<file path="src/rtl/wb_arbiter.sv">
// wb_arbiter: writeback arbiter and load scoreboard in front of the register file.
// ALU results always win the single registered write port; load responses wait
// in a small FIFO and drain whenever the ALU is idle. A busy bit per register
// tracks outstanding loads and drives the decode stall.
// Optional feature macro: WB_LQ_COUNT_EN (adds the lq_count occupancy port).
module wb_arbiter #(
  parameter int N        = 32,
  parameter int W        = 32,
  parameter int LQ_DEPTH = 2,
  localparam int A       = $clog2(N),
  localparam int PW      = $clog2(LQ_DEPTH),
  localparam int CW      = PW + 1
) (
  input  logic          clk,
  input  logic          rst,
  input  logic          alu_valid,
  input  logic [A-1:0]  alu_rd,
  input  logic [W-1:0]  alu_data,
  input  logic          ld_valid,
  output logic          ld_ready,
  input  logic [A-1:0]  ld_rd,
  input  logic [W-1:0]  ld_data,
  input  logic          iss_load,
  input  logic [A-1:0]  iss_rd,
  input  logic [A-1:0]  dec_rs1,
  input  logic [A-1:0]  dec_rs2,
  input  logic [A-1:0]  dec_rd,
  output logic          stall,
  output logic          wen,
  output logic [A-1:0]  waddr,
  output logic [W-1:0]  wdata
`ifdef WB_LQ_COUNT_EN
  ,
  output logic [CW-1:0] lq_count
`endif
);

  // Load queue storage and bookkeeping; LQ_DEPTH is a power of two so the
  // pointers wrap naturally.
  logic [A-1:0]  lq_rd   [LQ_DEPTH];
  logic [W-1:0]  lq_data [LQ_DEPTH];
  logic [PW-1:0] head;
  logic [PW-1:0] tail;
  logic [CW-1:0] count;
  logic          full;
  logic          empty;
  logic          push;
  logic          pop;

  // Item chosen for the write port this cycle.
  logic          sel_valid;
  logic          sel_load;
  logic [A-1:0]  sel_rd;
  logic [W-1:0]  sel_data;

  // The registered write currently on the port came from a load (to a nonzero rd).
  logic          wload;

  // One bit per architectural register with an outstanding load.
  logic [N-1:0]  busy;

  assign full     = (count == CW'(LQ_DEPTH));
  assign empty    = (count == '0);
  // ld_ready only looks at registered occupancy, so a same-cycle pop never
  // lets a new response in while the queue is full.
  assign ld_ready = !full && !rst;
  assign push     = ld_valid && ld_ready;
  assign pop      = !alu_valid && !empty;

  // Queue storage: data is only meaningful between head and tail, so no reset.
  always_ff @(posedge clk) begin
    if (push) begin
      lq_rd[tail]   <= ld_rd;
      lq_data[tail] <= ld_data;
    end
  end

  // Queue pointers and occupancy; a simultaneous push and pop leaves count unchanged.
  always_ff @(posedge clk) begin
    if (rst) begin
      head  <= '0;
      tail  <= '0;
      count <= '0;
    end else begin
      if (push) begin
        tail <= tail + PW'(1);
      end
      if (pop) begin
        head <= head + PW'(1);
      end
      case ({push, pop})
        2'b10:   count <= count + CW'(1);
        2'b01:   count <= count - CW'(1);
        default: count <= count;
      endcase
    end
  end

  // Priority select: ALU result first, otherwise the oldest queued load.
  always_comb begin
    sel_valid = 1'b0;
    sel_load  = 1'b0;
    sel_rd    = '0;
    sel_data  = '0;
    if (alu_valid) begin
      sel_valid = 1'b1;
      sel_rd    = alu_rd;
      sel_data  = alu_data;
    end else if (!empty) begin
      sel_valid = 1'b1;
      sel_load  = 1'b1;
      sel_rd    = lq_rd[head];
      sel_data  = lq_data[head];
    end
  end

  // Registered write port; writes to x0 are suppressed but a load to x0 is still consumed.
  always_ff @(posedge clk) begin
    if (rst) begin
      wen   <= 1'b0;
      waddr <= '0;
      wdata <= '0;
      wload <= 1'b0;
    end else begin
      wen   <= sel_valid && (sel_rd != '0);
      waddr <= sel_rd;
      wdata <= sel_data;
      wload <= sel_load && (sel_rd != '0);
    end
  end

  // Scoreboard: set on load issue, cleared on the edge that commits the load's write.
  always_ff @(posedge clk) begin
    if (rst) begin
      busy <= '0;
    end else begin
      if (wen && wload) begin
        busy[waddr] <= 1'b0;
      end
      if (iss_load && (iss_rd != '0)) begin
        busy[iss_rd] <= 1'b1;
      end
    end
  end

  // The dec_rd term blocks WAW hazards and a second issue to an already busy register.
  assign stall = busy[dec_rs1] | busy[dec_rs2] | busy[dec_rd];

`ifdef WB_LQ_COUNT_EN
  assign lq_count = count;
`endif

endmodule

</file>
<file path="config.mk">
export PLATFORM = asap7
export DESIGN_NAME = wb_arbiter
export DESIGN_NICKNAME = d
export VERILOG_FILES = /design/src/rtl/wb_arbiter.sv
export SDC_FILE = /design/constraint.sdc
export NUM_CORES = 1
export LEC_CHECK = 0
export ABC_AREA = 1
export BUFFER_PORTS_ARGS = -buffer_cell BUFx2_ASAP7_75t_R
export CAP_MARGIN = 20
export CORE_MARGIN = 1
export CORE_UTILIZATION = 62
export CORNER = TC
export CTS_BUF_LIST = BUFx4_ASAP7_75t_R BUFx8_ASAP7_75t_R
export DETAILED_ROUTE_END_ITERATION = 6
export GPL_TIMING_DRIVEN = 0
export PLACE_DENSITY = 0.92
export SYNTH_ARGS = -nofsm -noshare
export SYNTH_HDL_FRONTEND = slang
export SYNTH_SLANG_ARGS = --single-unit
</file>
<file path="constraint.sdc">
# times in ps, capacitances in fF
create_clock -name clk -period 660 [get_ports clk]
set_input_delay 132 -clock clk [delete_from_list [all_inputs] [get_ports clk]]
set_output_delay 132 -clock clk [all_outputs]
set_load 5 [all_outputs]
</file>
==> impl_metrics.py <==
metrics = {
    "status": {
        "status": "complete, no violations",
    },
    "clock_network": {
        "cts_tree": "done",
        "clk_pin_slew_ps": 18,
        "insertion_delay_ps": 79,
        "cts_hold_buf": 0,
        "root_buffer": "BUFx4",
        "cts_buffer_depth": 2,
        "h-tree-depth": 4,
        "cts_resized": 0,
        "clock_sinks": 150,
        "numCtsBuffers": 17,
        "cts_setup_buffers": 0,
    },
    "routing": {
        "routed_wl_mm": 2.299,
        "firstDrtPassIters": 3,
        "drt-initial-drc-count": 137,
        "wire_per_inst_um": 1.932,
        "drc": 0,
        "drtAntennaViolNets": 0,
        "vias_per_cell": 6.967,
        "vias": 8291,
    },
    "power_and_ir_drop": {
        "power_density_nw_per_um2": 5560,
        "peakVddDrop_v": 0.001968,
        "p_leak_nw": 108.6,
    },
    "yosys": {
        "synth_seq_cells": 150,
        "yosysUniqueCellTypes": 26,
        "yosysSeqAreaShare_pct": 37.65,
        "synthesis.area_sq_um": 116.2,
        "yosysWarnings": 1,
        "synth_nets": 1027,
        "syn_area_per_cell_sq_um": 0.1252,
        "syn_inst": 928,
    },
    "finish": {
        "final_common_cell": "NOR2x1",
        "finish.utilization_pct": 72.20,
        "n_antenna_cell": 0,
        "drive_gt1_share_pct": 22.57,
        "area_growth_pct": 14.62,
        "nets": 1176,
        "layout_common_cells": "NOR2x1 (193), BUFx2 (168), DFFHQNx1 (150), AO21x1 (112), AOI21x1 (109)",
    },
    "global_route": {
        "grt_pass1_vias": 7981,
        "grt-ovfl-total": 0,
        "grt_util_all_layers_pct": 11.54,
        "grt_pass1_wl_mm": 3.689,
        "grt_start_max_net_pins": 17,
    },
    "sta": {
        "slew_viol_final": 0,
        "setup_violations": 0,
        "min_period_over_period_pct": 74.51,
        "fin_worst_skew_ps": 4.426,
        "clock.fmax_ghz": 2.034,
        "tns_ps": 0,
        "period_minus_slack_ps": 491.8,
        "relSlewSlack_pct": 70.16,
        "tightestPinTransition_ps": 95.49,
        "finalHoldViolations": 0,
        "rsz0062_at_grt": "no",
    },
    "die": {
        "core_sq_um": 184.4,
        "die_y_um": 15.69,
        "rows": 50,
        "start_util_pct": 62.99,
        "chipWidth_um": 15.69,
        "die-area_sq_um": 246.1,
        "ioPinCount": 139,
    },
    "setup_path": {
        "crit_family": "buffers and inverters",
        "worst_path_max_delay_cell": "BUFx2",
        "endpoint_kind": "output port",
        "startpoint_type": "input port",
        "arrival_ps": 360,
        "path_buf_inv": 4,
        "required_ps": 528,
        "worstSetupPathType": "in -> out",
        "critPathMaxFanout": 10,
        "crit_chain": "BUFx2, INVx1, BUFx2, OA21x2, NAND2x1, AOI21x1, AOI21x1, NAND2x1, NAND2x1, NAND3x1, BUFx2",
        "critPathMaxStageDelay_ps": 43,
    },
    "placed_design": {
        "place_hpwl_mm": 1.778,
        "place.gp.congestion": 0.5967,
        "io_buffers": 130,
    },
    "min_path": {
        "hold_class": "reg -> reg",
    },
    "flow_run": {
        "cap_viol_max_count": 0,
    },
}
[synth_stat cells, drive strengths merged]
cell type	instances	share of area, %
AOI211	8	1.2
OA21	7	0.61
NAND2	97	7.4
INV	73	2.8
AND3	26	2.1
NOR2	194	15
BUF	60	5.1
DFFHQN	150	38
AOI22	3	0.38
XOR2	2	0.28
AND2	9	0.68
OAI21	73	7.3
AND4	1	0.088
AO21	112	8.4
AO32	2	0.20
AOI21	109	11
NAND3	1	0.14
AND5	1	0.10
[cells by family (layout without fill, tap and decap cells)]
family / after synthesis / count (layout) / synth area share [%]
buffers and inverters: 133 / 295 / 7.894
AND/OR/NAND/NOR: 329 / 329 / 25.08
AO/OA/AOI/OAI: 314 / 314 / 29.10
flip-flops: 150 / 150 / 37.65
XOR/XNOR: 2 / 2 / 0.2761
[layout make-up]
cell class | count | area, sq um
plain buffers | 60 | 5.919
clock buffers | 19 | 3.178
clock inverters | 13 | 1.414
fillers | 908 | 51.28
inverters | 73 | 3.251
multi-input cells | 645 | 63.26
flip-flops and latches | 150 | 43.74
well taps | 100 | 2.916
repair buffers | 130 | 9.477
[stage by stage]
step | setup slack [ps] | instance area (sq um) | power (W) | cells | hold WS, ps
3_3_place_gp | 170.8 | 128.6 | 0.0005347 | 1158 | 69.88
2_1_floorplan | 204.0 | 116.2 | 0.0005055 | 928 | 65.32
3_5_place_dp | 167.9 | 128.6 | 0.0005378 | 1158 | 71.64
4_1_cts | 167.9 | 133.2 | 0.0007414 | 1190 | 68.87
6_report | 168.2 | 133.2 | 0.0007403 | 1190 | 68.74
5_1_grt | 159.4 | 133.2 | 0.0007593 | 1190 | 66.88
[path summary, 6_finish.rpt]
| check | start | endpoint | slack, ps | depth (start not counted) |
|---|---|---|---|---|
| worst max-delay path | dec_rs1[1] | stall | 168 | 11 |
| worst min-delay path | head | flop | 69 | 2 |
| worst max register to register | count[0] | lq_data[1][22] | 395 | 9 |
| worst min register to register | head | flop | 69 | 2 |
[flip-flops by register name, summed over array words and instances, names as in the netlist, named ones only]
signal,cells
head,1
wdata,32
tail,1
lq_data,64
waddr,5
count,2
wen,1
wload,1
busy,32
lq_rd,10
[metal layers]
metal	up-vias	wire length [um]	track usage, %
M1	3321	-	-
M2	4353	839	25.06
M3	517	1139	23.82
M4	100	234	4.233
M5	0	85	2.867
M6	0	0	0
M7	-	0	0
[worst min-delay path: cells and delay by family (launching register included)]
kind             cells  cell delay (ps)
flip-flops           1               51
XOR/XNOR             1               26
AND/OR/NAND/NOR      1                9
[power by group]
part / internal [W] / total [W] / switching, W
registers: 0.000331 / 0.000362 / 0.0000319
clock network: 0.000102 / 0.000211 / 0.000109
logic: 0.0000764 / 0.000167 / 0.0000904
total: 0.000509 / 0.000740 / 0.000231
(Power assumes the default switching activity.)
